**config.mk**
```make
export PLATFORM = ihp-sg13g2
export DESIGN_NAME = traffic_timer_ctrl_flat
export DESIGN_NICKNAME = d
export VERILOG_FILES = /design/src/rtl/traffic_timer_ctrl_if.sv /design/src/rtl/traffic_timer_ctrl.sv /design/src/flat_wrapper.sv
export SDC_FILE = /design/constraint.sdc
export NUM_CORES = 1
export LEC_CHECK = 0
export BUFFER_PORTS_ARGS = -buffer_cell sg13g2_buf_2
export CAP_MARGIN = 10
export CORE_MARGIN = 18
export CORE_UTILIZATION = 35
export DETAILED_ROUTE_END_ITERATION = 16
export SLEW_MARGIN = 10
export SYNTH_ARGS = -nofsm -noshare
export SYNTH_HDL_FRONTEND = slang
export SYNTH_SLANG_ARGS = --single-unit
```
**constraint.sdc**
```tcl
create_clock -name Clk -period 1.2 [get_ports Clk]
set_clock_uncertainty 0.15 [all_clocks]
set_input_delay 0.18 -clock Clk [delete_from_list [all_inputs] [get_ports Clk]]
set_output_delay 0.18 -clock Clk [all_outputs]
set_load 0.02 [all_outputs]
```
**src/rtl/traffic_timer_ctrl_if.sv**
```systemverilog
// Signal bundle between the traffic-light fsm and its interval timer / car conditioner.
interface traffic_timer_ctrl_if #(
    parameter int unsigned CNT_W = 8
);
    logic             ST;        // start timer, synchronous restart while high
    logic             hold;      // maintenance freeze for the timer counters
    logic             car_raw;   // raw side-road detector, asynchronous, may bounce
    logic             TS;        // short interval expired
    logic             TL;        // long interval expired
    logic             C;         // debounced car present
    logic [CNT_W-1:0] tick_cnt;  // current tick count

    // fsm side: issues ST/hold, owns the detector input, consumes expiry and C
    modport master (
        output ST,
        output hold,
        output car_raw,
        input  TS,
        input  TL,
        input  C,
        input  tick_cnt
    );

    // timer side
    modport slave (
        input  ST,
        input  hold,
        input  car_raw,
        output TS,
        output TL,
        output C,
        output tick_cnt
    );
endinterface

```
**src/rtl/traffic_timer_ctrl.sv**
```systemverilog
// Interval timer (TS/TL expiry after ST restart) and car-sensor synchronizer/debouncer
// for the traffic-light fsm.
module traffic_timer_ctrl #(
    parameter int unsigned PRESCALE    = 1000,
    parameter int unsigned SHORT_TICKS = 5,
    parameter int unsigned LONG_TICKS  = 25,
    parameter int unsigned DEB_CYCLES  = 4,
    parameter int unsigned CNT_W       = 8
) (
    input logic                  Clk,
    input logic                  reset,
    traffic_timer_ctrl_if.slave  bus
);

    localparam int unsigned PRE_W = (PRESCALE > 1) ? $clog2(PRESCALE) : 1;
    localparam int unsigned DEB_W = $clog2(DEB_CYCLES + 1);

    localparam logic [PRE_W-1:0] PRE_LAST  = PRE_W'(PRESCALE - 1);
    localparam logic [CNT_W-1:0] SHORT_CNT = CNT_W'(SHORT_TICKS);
    localparam logic [CNT_W-1:0] LONG_CNT  = CNT_W'(LONG_TICKS);
    localparam logic [DEB_W-1:0] DEB_LAST  = DEB_W'(DEB_CYCLES);

    // Encoding chosen so TS is bit 0 and TL is bit 1 of the state register.
    typedef enum logic [1:0] {
        RUN   = 2'b00,
        SHORT = 2'b01,
        LONG  = 2'b11
    } state_t;

    state_t           state_q;
    state_t           state_d;
    logic [PRE_W-1:0] pre_cnt_q;
    logic [CNT_W-1:0] tick_cnt_q;
    logic [CNT_W-1:0] tick_cnt_inc;
    logic             tick;

    logic             sync1_q;
    logic             car_s;
    logic [DEB_W-1:0] deb_cnt_q;
    logic [DEB_W-1:0] deb_cnt_inc;
    logic             c_q;

    // Prescaler tick and incremented tick count used by the counters and fsm.
    always_comb begin
        tick         = 1'b0;
        tick_cnt_inc = tick_cnt_q + CNT_W'(1);
        if ((pre_cnt_q == PRE_LAST) && !bus.hold) begin
            tick = 1'b1;
        end
    end

    // Prescaler: ST clears, hold freezes, otherwise counts 0..PRESCALE-1 and wraps.
    always_ff @(posedge Clk or negedge reset) begin
        if (!reset) begin
            pre_cnt_q <= '0;
        end else if (bus.ST) begin
            pre_cnt_q <= '0;
        end else if (!bus.hold) begin
            if (pre_cnt_q == PRE_LAST) begin
                pre_cnt_q <= '0;
            end else begin
                pre_cnt_q <= pre_cnt_q + PRE_W'(1);
            end
        end
    end

    // Tick counter: ST clears, increments on tick, saturates at LONG_TICKS.
    always_ff @(posedge Clk or negedge reset) begin
        if (!reset) begin
            tick_cnt_q <= '0;
        end else if (bus.ST) begin
            tick_cnt_q <= '0;
        end else if (tick && (tick_cnt_q != LONG_CNT)) begin
            tick_cnt_q <= tick_cnt_inc;
        end
    end

    // Interval fsm state register.
    always_ff @(posedge Clk or negedge reset) begin
        if (!reset) begin
            state_q <= RUN;
        end else begin
            state_q <= state_d;
        end
    end

    // Interval fsm next state: advance on the tick that lands the count on a threshold.
    always_comb begin
        state_d = state_q;
        if (bus.ST) begin
            state_d = RUN;
        end else if (tick) begin
            case (state_q)
                RUN: begin
                    if (tick_cnt_inc == SHORT_CNT) begin
                        state_d = SHORT;
                    end
                end
                SHORT: begin
                    if (tick_cnt_inc == LONG_CNT) begin
                        state_d = LONG;
                    end
                end
                LONG: begin
                    state_d = LONG;
                end
                default: begin
                    state_d = RUN;
                end
            endcase
        end
    end

    // Two-flop synchronizer for the asynchronous detector.
    always_ff @(posedge Clk or negedge reset) begin
        if (!reset) begin
            sync1_q <= 1'b0;
            car_s   <= 1'b0;
        end else begin
            sync1_q <= bus.car_raw;
            car_s   <= sync1_q;
        end
    end

    assign deb_cnt_inc = deb_cnt_q + DEB_W'(1);

    // Debouncer: C follows car_s only after DEB_CYCLES consecutive disagreeing cycles.
    always_ff @(posedge Clk or negedge reset) begin
        if (!reset) begin
            deb_cnt_q <= '0;
            c_q       <= 1'b0;
        end else if (car_s == c_q) begin
            deb_cnt_q <= '0;
        end else if (deb_cnt_inc == DEB_LAST) begin
            deb_cnt_q <= '0;
            c_q       <= car_s;
        end else begin
            deb_cnt_q <= deb_cnt_inc;
        end
    end

    assign bus.TS       = state_q[0];
    assign bus.TL       = state_q[1];
    assign bus.C        = c_q;
    assign bus.tick_cnt = tick_cnt_q;

endmodule

```
**src/flat_wrapper.sv**
```systemverilog
// flat-port wrapper written by rule: the top's interface ports become plain ports
module traffic_timer_ctrl_flat 
#(
    parameter int unsigned PRESCALE    = 1000,
    parameter int unsigned SHORT_TICKS = 5,
    parameter int unsigned LONG_TICKS  = 25,
    parameter int unsigned DEB_CYCLES  = 4,
    parameter int unsigned CNT_W       = 8
)
  (Clk, reset, bus_ST, bus_hold, bus_car_raw, bus_TS, bus_TL, bus_C, bus_tick_cnt);
  traffic_timer_ctrl_if #(.CNT_W(CNT_W)) bus_i ();
  input logic Clk;
  input logic reset;
  input wire logic [$bits(bus_i.ST)-1:0] bus_ST;
  input wire logic [$bits(bus_i.hold)-1:0] bus_hold;
  input wire logic [$bits(bus_i.car_raw)-1:0] bus_car_raw;
  output wire logic [$bits(bus_i.TS)-1:0] bus_TS;
  output wire logic [$bits(bus_i.TL)-1:0] bus_TL;
  output wire logic [$bits(bus_i.C)-1:0] bus_C;
  output wire logic [$bits(bus_i.tick_cnt)-1:0] bus_tick_cnt;
  assign bus_i.ST = bus_ST;
  assign bus_i.hold = bus_hold;
  assign bus_i.car_raw = bus_car_raw;
  assign bus_TS = bus_i.TS;
  assign bus_TL = bus_i.TL;
  assign bus_C = bus_i.C;
  assign bus_tick_cnt = bus_i.tick_cnt;
  traffic_timer_ctrl #(.PRESCALE(PRESCALE), .SHORT_TICKS(SHORT_TICKS), .LONG_TICKS(LONG_TICKS), .DEB_CYCLES(DEB_CYCLES), .CNT_W(CNT_W)) u_core (.Clk(Clk), .reset(reset), .bus(bus_i));
endmodule
```
---- Word-level counts from Yosys, hierarchy flattened ----
Index checks and enable logic that the tools add are counted.
cells by class
  muxes and demuxes ....................... 13
  magnitude comparators ................... 0
  shift-type cells ........................ 0
  div/mod/pow operators ................... 0
  multipliers ............................. 0
  add/sub/neg operators ................... 3
  reduce and logical (&&, ||, !) cells .... 8
  equal/unequal tests ..................... 11
  bitwise logic cells ..................... 1
operators with widths
  kind                                                                   count
  10-bit 2-to-1 mux                                                      3
  8-bit 2-to-1 mux                                                       2
  10-bit by 1-bit adder with 10-bit output, second input constant        1
  10-bit equality test, second input constant                            1
  8-bit by 1-bit adder with 8-bit output, second input constant          1
  8-bit by 3-bit equality test with 1-bit output, second input constant  1
  8-bit by 5-bit equality test with 1-bit output, second input constant  1
  2-bit 2-to-1 mux                                                       4
  8-bit by 5-bit != test with 1-bit output, second input constant        1
  3-bit 2-to-1 mux                                                       2
  3-bit by 2-bit != test with 1-bit output, second input constant        2
  2-bit one-hot mux with 3 select lines                                  1
  2-bit nonzero test                                                     2
  3-bit by 1-bit adder with 3-bit output, second input constant          1
  3-bit equality test, second input constant                             1
  3-bit AND reduction                                                    1
  2-bit by 1-bit equality test with 1-bit output, second input constant  1
  2-bit equality test, second input constant                             1
  1-bit logical AND                                                      2
  2-bit logical NOT                                                      1
  2-bit != test, second input constant                                   1
  2-bit AND reduction                                                    1
  1-bit equality test                                                    1
  1-bit logical NOT                                                      1
  2 further kinds                                                        2
word-level totals
  memories kept ........................... 0
  RAM bits ................................ 0
  latch bits .............................. 0
  output and inout bits ................... 11
  bits in registers ....................... 26
  word-level logic and storage cells ...... 43
  bits in read-only memories .............. 0

---- Longest topological paths before layout ----
Gate-level depths: netlist of the first run.
  depth after elaboration ................. 6
  depth in mapped cells ................... 6
  mapped depth without buffers ............ 4

---- Worst setup path before layout of the first run ----
No wires, ideal clock.
  path kind ............................... register to register
  start point ............................. register u_core.pre_cnt_q[0]
  end point ............................... register u_core.tick_cnt_q[7], in the netlist u_core.bus.tick_cnt[7]
  path slack .............................. -0.096 ns
  data arrival time ....................... 1.024 ns
  buffers on the path ..................... 2
  cell stages (with the launch flop) ...... 7
  data required time ...................... 0.928 ns
  period minus slack after synthesis ...... 1.296 ns
  cell sequence ........................... dfrbpq_1 nand3_1 buf_2 or4_1 buf_2 nor4_1 mux2_1
on the way
  longest elaborated chain between the ends .. 5
ends and longest elaborated chain
  what                                 RTL line                  source
  from (decl)                          traffic_timer_ctrl.sv:32  logic [PRE_W-1:0] pre_cnt_q;
  from (signal assigned)               traffic_timer_ctrl.sv:62  pre_cnt_q <= pre_cnt_q + PRE_W'(1);
  10-bit equality test                 traffic_timer_ctrl.sv:47  if ((pre_cnt_q == PRE_LAST) && !bus.hold) begin
  1-bit logical AND                    traffic_timer_ctrl.sv:47
  1-bit 2-to-1 mux                     traffic_timer_ctrl.sv:47
  1-bit logical AND                    traffic_timer_ctrl.sv:73  end else if (tick && (tick_cnt_q != LONG_CNT)) begin
  2-bit nonzero test (no source line)  n/a
  to (signal assigned)                 traffic_timer_ctrl.sv:74  tick_cnt_q <= tick_cnt_inc;
  to (decl)                            traffic_timer_ctrl.sv:33  logic [CNT_W-1:0] tick_cnt_q;
No other way between the ends.
A chain may end at the register's enable or synchronous reset.

---- Final worst setup path of the first run ----
  start point ............................. register u_core.pre_cnt_q[8]
  end point ............................... register u_core.tick_cnt_q[5], in the netlist u_core.bus.tick_cnt[5]
Same word-level chain as after synthesis.

==> results.py, run 1 <==
metrics = {
    "power_and_ir_drop": {
        "p_int_mw": 1.45,
        "netSwitchingFraction_pct": 15.9,
        "peakVddDrop_mv": 3.65,
        "seqPwrFrac_pct": 72.8,
        "pwr-share-clk_pct": 20.2,
        "leakage_nw": 227,
        "p_switching_mw": 0.274,
        "pwr-share-comb_pct": 7.0,
        "power.density_nw_per_um2": 573,
    },
    "critical_path": {
        "start_kind": "flop",
        "crit_path_end_kind": "flop",
        "r2r_cells": 6,
        "cp_max_fo": 3,
        "reg2reg_slack_ns": -0.02,
        "crit_type": "reg2reg",
        "rr_startpoint": "u_core.pre_cnt_q[8]",
        "r2r-end": "u_core.bus.tick_cnt[5]",
        "arrival_ns": 1.16,
        "crit_required_ns": 1.14,
    },
    "detailed_routing": {
        "drt_pre_antenna_iters": 4,
        "antenna_left": 0,
        "route.detailed.drc": 0,
        "wirelength_um": 4330,
        "wl_per_cell_um": 22.4,
        "wl_metal3_um": 1870,
        "first_iter_violations": 45,
        "vias": 1145,
        "wl_metal4_um": 106,
        "via_per_inst": 5.93,
        "drt-metal2-wl_um": 2350,
    },
    "finish": {
        "drive_gt1_share_pct": 23.3,
        "final_core_util_pct": 46.6,
        "area_delta_synth_final_pct": 27.7,
        "nets": 198,
        "diodes": 0,
        "fin_area_um2": 3020,
    },
    "logic_synthesis": {
        "avgSynthCellArea_um2": 17.9,
        "ys_types": 23,
        "synth_warnings": 1,
        "synth_seq_cells": 26,
        "syn_area_um2": 2360,
        "synth.net_count": 137,
        "ys_seq_area_share_pct": 54.0,
        "syn_inst": 132,
    },
    "sta": {
        "setup_violations": 3,
        "setup_tns_ns": -0.0576,
        "drv_fanout": 0,
        "drv_slew": 0,
        "clock.fmax_mhz": 820,
        "fin_ws_ns": -0.0194,
        "final_min_period_over_clock_period_pct": 102,
        "finalCriticalPeriod_ns": 1.22,
        "slew_headroom_pct": 90.6,
        "final_hold_viol_count": 0,
        "rsz0062_at_grt": "yes",
        "max_slew.worst_pin.slew_ns": 0.236,
    },
    "placement": {
        "gp_congestion": 0.452,
        "dp_slack_ns": -0.120,
        "io_buffers": 15,
        "dpl.hpwl_um": 3170,
        "place_area_um2": 2710,
    },
    "run_status": {
        "violations": "negative setup slack",
        "outcome": "finished with violations",
    },
    "clock_tree": {
        "clk_path_buf_depth": 2,
        "clk_latency_ns": 0.20,
        "path_clk_slew_ns": 0.05,
        "cts-buffers-inserted": 5,
        "tritoncts": "done",
        "cts-root-buf": "buf_4",
        "htreeDepth": 2,
        "cts.sinks": 26,
    },
    "job": {
        "max-cap-violations": 0,
    },
    "global_routing": {
        "antenna_found_initial": 0,
        "grt_pass1_wl_um": 7190,
        "grt_usage_pct": 4.59,
        "overflow": 0,
        "grt_max_degree": 9,
        "grt_pass1_vias": 1182,
    },
    "floorplanning": {
        "io_pins": 16,
        "num_rows": 21,
        "die_area_um2": 14000,
        "coreArea_um2": 6480,
        "tap-cell-count": 0,
        "fp.dieH_um": 118,
        "start_util_pct": 36.4,
        "die_w_um": 118,
    },
    "worst_hold_path": {
        "hp-class": "reg2reg",
        "whs_endpoint": "u_core.car_s",
        "worstHoldPathCells": 0,
        "hp-start": "u_core.sync1_q",
    },
}
-- critical path: stages (launching register included) --
cell and delay (ns):
dfrbpq_2 0.19, and4_2 0.19, nand4_1 0.12, buf_2 0.13
buf_1 0.08, nor3_2 0.07, mux2_1 0.18
-- layout by cell type, fill, tap and decap left out, drive strengths merged --
master / count
a21oi: 3
a221oi: 1
and4: 1
buf: 62
dfrbpq: 26
dlygate4sd3: 2
inv: 10
mux2: 7
nand2: 6
nand2b: 3
nand3: 3
nand3b: 2
nand4: 4
nor2: 14
nor2b: 7
nor3: 17
nor4: 11
o21ai: 1
or4: 2
xnor2: 10
xor2: 1
-- state kept, by name, indices dropped and copies added (netlist names) --
signal,cells
u_core.pre_cnt_q,10
u_core.bus.tick_cnt,8
u_core.deb_cnt_q,3
u_core.state_q,2
u_core.bus.C,1
u_core.car_s,1
u_core.sync1_q,1
-- per-layer routing --
layer | GRT usage (%) | share of wire (%) | up-vias
Metal5 | 0 | 0 | -
Metal4 | 0.137 | 2.4 | 0
Metal3 | 6.94 | 43 | 19
Metal2 | 11.9 | 54 | 517
Metal1 | - | - | 609
-- power by group through the flow --
stage / logic [mW] / clock network, mW / registers, mW
after detailed placement: 0.118 / 0 / 1.27
after floorplan: 0.0618 / 0 / 1.28
after CTS: 0.123 / 0.359 / 1.26
after global placement: 0.116 / 0 / 1.27
after global routing: 0.139 / 0.391 / 1.26
final: 0.121 / 0.348 / 1.26
-- worst max-delay path by stage --
stage / startpoint / cells after the start / to
after floorplan: u_core.pre_cnt_q[0] / 6 / u_core.bus.tick_cnt[7]
after global placement: u_core.pre_cnt_q[8] / 4 / u_core.bus.tick_cnt[7]
after detailed placement: u_core.pre_cnt_q[8] / 4 / u_core.bus.tick_cnt[7]
after CTS: u_core.pre_cnt_q[4] / 5 / u_core.bus.tick_cnt[1]
after global routing: u_core.pre_cnt_q[8] / 5 / u_core.bus.tick_cnt[7]
final: u_core.pre_cnt_q[8] / 6 / u_core.bus.tick_cnt[5]
-- final cells by class --
| cell class | instances | area [µm²] |
|---|---|---|
| Inverter | 8 | 43.5 |
| Multi-Input combinational cell | 93 | 1090 |
| Clock buffer | 5 | 72.6 |
| Fill cell | 397 | 3460 |
| Timing Repair Buffer | 59 | 526 |
| Clock inverter | 2 | 10.9 |
| Sequential cell | 26 | 1280 |
-- repair_timing --
item | in CTS | in global routing
setup buffers | 7 | 3
endpoints found under the hold margin | 3 | 0
pin swaps | 5 | 5
hold buffers | 2 | 0
setup endpoints to repair | 9 | 16
resized for setup | 7 | 8
-- cells by family after synthesis --
group,share of synthesized area (%)
AND/OR/NAND/NOR,28.2
flip-flops,54.0
buffers and inverters,3.54
XOR/XNOR,6.76
multiplexers,5.38
AO/OA/AOI/OAI,2.15
-- cell usage after synthesis --
library cell	count	area share, %
nor2_2	1	0.46
and4_2	1	0.69
dfrbpq_1	26	54
buf_2	2	0.77
a221oi_1	1	0.61
nor3_1	17	6.5
xnor2_1	10	6.1
buf_1	3	0.92
o21ai_1	1	0.38
or4_1	2	1.2
nand3_1	3	1.2
nand3b_1	2	1.1
mux2_1	7	5.4
nand2_1	6	1.8
a21oi_1	3	1.2
nor2_1	13	4.0
nand2b_1	3	1.2
nor4_2	1	0.92
nor4_1	10	4.6
xor2_1	1	0.61
inv_1	8	1.8
nor2b_1	7	2.7
nand4_1	4	1.8
-- per-stage QoR --
step | hold slack (ns) | total power, mW | cells
floorplan | 0.0336 | 1.34 | 132
global placement | 0.0355 | 1.39 | 175
global route | 0.0613 | 1.79 | 193
CTS | 0.0560 | 1.74 | 191
detailed placement | 0.0342 | 1.39 | 175
finish | 0.0548 | 1.73 | 193
No activity file was read; power rests on OpenSTA's default activity.
==> inputs of run 2 (changes only) <==
--- a/config.mk
+++ b/config.mk
@@ -10,6 +10,7 @@
 export CORE_MARGIN = 18
 export CORE_UTILIZATION = 35
 export DETAILED_ROUTE_END_ITERATION = 16
+export PLACE_DENSITY_LB_ADDON = 0.15
 export SLEW_MARGIN = 10
 export SYNTH_ARGS = -nofsm -noshare
 export SYNTH_HDL_FRONTEND = slang
==> results.py, run 2 (synthesis results as in run 1) <==
metrics = {
    "finish": {
        "multi_input_area_um2": 1120,
        "nets": 196,
        "ff_latch_area_um2": 1280,
        "drive_gt1_share_pct": 27.2,
        "largest_reg_flops": 10,
        "largest-register": "u_core.pre_cnt_q",
        "final_common_cell": "buf_1",
        "fill_cells": 410,
        "diodes": 0,
        "final_cell_mix": "28 x buf_1, 25 x buf_2, 24 x dfrbpq_1, 13 x nor2_1",
        "area_delta_synth_final_pct": 28.3,
    },
    "sta": {
        "finalCriticalPeriod_ns": 1.22,
        "rsz0062_at_grt": "yes",
        "slew_headroom_pct": 89.6,
        "fin_ws_ns": -0.0202,
        "final_hold_viol_count": 0,
        "drv_slew": 0,
        "whs_ns": 0.0545,
        "clock.fmax_mhz": 820,
        "final_min_period_over_clock_period_pct": 102,
        "setup_violations": 3,
        "drv_fanout": 0,
        "setup_tns_ns": -0.0325,
        "max_slew.worst_pin.slew_ns": 0.260,
    },
    "clock_tree": {
        "clk_path_buf_depth": 2,
        "tritoncts": "done",
        "htreeDepth": 2,
        "path_clk_slew_ns": 0.05,
        "clk_latency_ns": 0.20,
        "cts.sinks": 26,
        "cts-buffers-inserted": 5,
        "cts-root-buf": "buf_4",
    },
    "critical_path": {
        "slowest_stage": "or4_1",
        "slowest_delay_ns": 0.29,
        "path_cells": "nand2b_1 > or4_1 > buf_8 > nor3_2 > mux2_1",
        "crit_path_end_kind": "flop",
        "cp_max_fo": 5,
        "crit_type": "reg2reg",
        "start_kind": "flop",
        "reg2reg_slack_ns": -0.02,
        "crit_required_ns": 1.14,
        "arrival_ns": 1.16,
    },
    "job": {
        "max-cap-violations": 0,
    },
    "worst_hold_path": {
        "hp-class": "reg2reg",
    },
    "floorplanning": {
        "start_util_pct": 36.4,
        "die_area_um2": 14000,
        "io_pins": 16,
        "coreArea_um2": 6480,
        "tap-cell-count": 0,
        "fp.dieH_um": 118,
        "die_w_um": 118,
        "num_rows": 21,
    },
    "detailed_routing": {
        "wirelength_um": 4580,
        "first_iter_violations": 71,
        "route.detailed.drc": 0,
        "antenna_left": 0,
        "vias": 1093,
        "wl_metal3_um": 1860,
        "drt_pre_antenna_iters": 3,
        "drt-metal2-wl_um": 2710,
        "wl_metal4_um": 10,
        "via_per_inst": 5.72,
        "wl_per_cell_um": 24.0,
    },
    "power_and_ir_drop": {
        "netSwitchingFraction_pct": 16.4,
        "p_switching_mw": 0.285,
        "pwr-share-clk_pct": 20.4,
        "power.density_nw_per_um2": 573,
        "power.total_mw": 1.74,
        "leakage_nw": 225,
        "pwr-share-comb_pct": 7.1,
        "peakVddDrop_mv": 3.27,
        "seqPwrFrac_pct": 72.5,
        "p_int_mw": 1.45,
    },
    "global_routing": {
        "grt_max_degree": 9,
        "antenna_found_initial": 0,
        "grt_usage_pct": 4.65,
        "overflow": 0,
        "grt_pass1_wl_um": 7150,
        "grt_pass1_vias": 1153,
    },
    "placement": {
        "gp_congestion": 0.480,
        "io_buffers": 15,
        "dpl.hpwl_um": 3300,
    },
    "run_status": {
        "outcome": "finished with violations",
        "violations": "negative setup slack",
    },
}
[run 2: power groups by stage]
stage                     logic (mW)  clock network (mW)  registers [mW]
final                          0.124               0.354            1.26
after global routing           0.140               0.399            1.26
after CTS                      0.125               0.364            1.26
after detailed placement       0.123                   0            1.27
after global placement         0.118                   0            1.27
after floorplan               0.0618                   0            1.28
[run 2: repair_timing]
action                                  4_1_cts  5_1_grt
resized for setup                             6       18
endpoints found under the hold margin         1        0
pin swaps                                     5       13
endpoints found under the setup margin       10       16
hold buffers                                  1        0
setup buffers                                 5        4
[run 2: worst max-delay path: cells and delay by family (launching register included)]
family,cells,cell delay (ns)
simple gates,3,0.48
flops,1,0.19
mux,1,0.17
buf+inv,1,0.12
[run 2: final cells by class]
type	instances	share of cell area, %
sequential	26	42.2
clock buffer	5	2.40
multi-input combinational	93	36.8
clock inverter	2	0.359
timing repair buffer	57	16.8
inverter	8	1.44
[run 2: worst paths after layout]
check	startpoint	end	cells past startpoint
max	u_core.pre_cnt_q[4]	u_core.bus.tick_cnt[4]	5
min	u_core.sync1_q	u_core.car_s	0
max reg2reg	u_core.pre_cnt_q[4]	u_core.bus.tick_cnt[4]	5
min reg2reg	u_core.sync1_q	u_core.car_s	0
max in group asynchronous	reset	u_core.pre_cnt_q[5]	2
min in group asynchronous	reset	u_core.bus.tick_cnt[3]	1
[run 2: through the flow]
stage	setup WS, ns	area (µm²)	cells	util (%)
2_1_floorplan	-0.0955	2360	132	-
3_3_place_gp	-0.0673	2700	174	41.7
3_5_place_dp	-0.0623	2700	174	41.7
4_1_cts	-0.0276	2900	187	44.7
5_1_grt	-0.0777	3030	191	46.8
6_report	-0.0202	3030	191	46.8
[run 2: routing by layer]
metal	up-vias	part of all wire [%]	GRT usage, %
Metal1	603	-	-
Metal2	486	59	12.2
Metal3	4	41	7.04
Metal4	0	0.22	0
Metal5	-	0	0
==> inputs of run 3 (changes only) <==
--- a/config.mk
+++ b/config.mk
@@ -11,6 +11,7 @@
 export CORE_UTILIZATION = 35
 export DETAILED_ROUTE_END_ITERATION = 16
 export PLACE_DENSITY_LB_ADDON = 0.15
+export RECOVER_POWER = 50
 export SLEW_MARGIN = 10
 export SYNTH_ARGS = -nofsm -noshare
 export SYNTH_HDL_FRONTEND = slang
==> results.py, run 3 (synthesis results as in run 1) <==
metrics = {
    "detailed_routing": {
        "dr.max_layer_used": "Metal4",
        "wl_per_cell_um": 23.7,
        "drt_pre_antenna_iters": 3,
        "wirelength_um": 4540,
        "antenna_left": 0,
        "via_per_inst": 5.69,
        "wl_metal3_um": 1860,
        "route.detailed.drc": 0,
        "vias": 1087,
        "wl_metal4_um": 6,
        "drt-metal2-wl_um": 2670,
        "first_iter_violations": 72,
    },
    "sta": {
        "rsz0062_at_grt": "yes",
        "drv_fanout": 0,
        "final_hold_viol_count": 0,
        "setup_violations": 3,
        "final_min_period_over_clock_period_pct": 102,
        "clock.fmax_mhz": 819,
        "whs_ns": 0.0545,
        "drv_slew": 0,
        "max_slew.worst_pin.slew_ns": 0.260,
        "setup_tns_ns": -0.0327,
        "finalCriticalPeriod_ns": 1.22,
        "fin_ws_ns": -0.0209,
        "slew_headroom_pct": 89.6,
    },
    "clock_tree": {
        "tritoncts": "done",
        "clk_path_buf_depth": 2,
        "path_clk_slew_ns": 0.05,
        "cts-buffers-inserted": 5,
        "cts.sinks": 26,
        "clk_latency_ns": 0.20,
        "cts-root-buf": "buf_4",
        "htreeDepth": 2,
    },
    "global_routing": {
        "antenna_found_initial": 0,
        "overflow": 0,
        "grt_usage_pct": 4.65,
        "grt_pass1_vias": 1153,
        "grt_max_degree": 9,
        "grt_pass1_wl_um": 7150,
    },
    "floorplanning": {
        "tap-cell-count": 0,
        "die_area_um2": 14000,
        "fp.dieH_um": 118,
        "start_util_pct": 36.4,
        "die_w_um": 118,
        "coreArea_um2": 6480,
        "io_pins": 16,
        "num_rows": 21,
    },
    "run_status": {
        "violations": "negative setup slack",
        "outcome": "finished with violations",
    },
    "critical_path": {
        "start_kind": "flop",
        "slowest_stage": "or4_1",
        "crit_family": "simple AND/OR/NAND/NOR gates",
        "worst-path-buf-inv": 1,
        "crit_type": "reg2reg",
        "crit_path_end_kind": "flop",
        "path_depth": 5,
        "r2r_cells": 5,
        "slowest_delay_ns": 0.29,
        "path_cells": "nand2b_1 > or4_1 > buf_8 > nor3_2 > mux2_1",
        "arrival_ns": 1.16,
        "crit_required_ns": 1.14,
        "cp_max_fo": 5,
    },
    "placement": {
        "dpl.hpwl_um": 3300,
        "gp_congestion": 0.480,
        "io_buffers": 15,
        "dp_slack_ns": -0.0623,
    },
    "finish": {
        "final_cell_mix": "31 x buf_1, 24 x dfrbpq_1, 22 x buf_2, 13 x nor2_1",
        "fill_cells": 412,
        "final_common_cell": "buf_1",
        "largest_reg_flops": 10,
        "drive_gt1_share_pct": 25.7,
        "ff_latch_area_um2": 1280,
        "largest-register": "u_core.pre_cnt_q",
        "diodes": 0,
        "nets": 196,
        "final_core_util_pct": 46.7,
        "multi_input_area_um2": 1120,
        "area_delta_synth_final_pct": 28.1,
    },
    "job": {
        "max-cap-violations": 0,
    },
    "power_and_ir_drop": {
        "power.total_mw": 1.74,
        "peakVddDrop_mv": 3.28,
        "leakage_nw": 225,
        "power.density_nw_per_um2": 574,
    },
    "worst_hold_path": {
        "hp-class": "reg2reg",
        "worstHoldPathCells": 0,
    },
}
[run 3: final timing paths]
check	start	endpoint	slack, ns
setup / recovery	u_core.pre_cnt_q[4]	u_core.bus.tick_cnt[4]	-0.02
hold / removal	u_core.sync1_q	u_core.car_s	0.05
setup reg to reg	u_core.pre_cnt_q[4]	u_core.bus.tick_cnt[4]	-0.02
hold reg to reg	u_core.sync1_q	u_core.car_s	0.05
max in group asynchronous	reset	u_core.pre_cnt_q[9]	0.46
min in group asynchronous	reset	u_core.bus.tick_cnt[3]	0.14
[run 3: through the flow]
step	cells	instance area (µm²)
5_1_grt	191	3020
3_5_place_dp	174	2700
4_1_cts	187	2900
6_report	191	3020
3_3_place_gp	174	2700
2_1_floorplan	132	2360
[run 3: repair_timing]
action / 4_1_cts / 5_1_grt
endpoints found under the hold margin: 1 / 0
hold buffers: 1 / 0
endpoints found under the setup margin: 10 / 16
setup buffers: 5 / 4
gates resized for setup: 6 / 18
pin swaps: 5 / 13
[run 3: final cells by class]
class,instances,share of cell area (%)
Sequential cell,26,42.3
Clock inverter,2,0.360
Clock buffer,5,2.40
Timing Repair Buffer,57,16.6
Inverter,8,1.44
Multi-Input combinational cell,93,36.9
[run 3: routing by layer]
metal,GRT usage (%),up-vias
Metal5,0,-
Metal3,7.04,2
Metal1,-,606
Metal4,0,0
Metal2,12.2,479
[run 3: report_power, final]
group / internal [mW] / switching [mW]
registers: 1.24 / 0.0230
logic: 0.0556 / 0.0670
clock network: 0.159 / 0.194
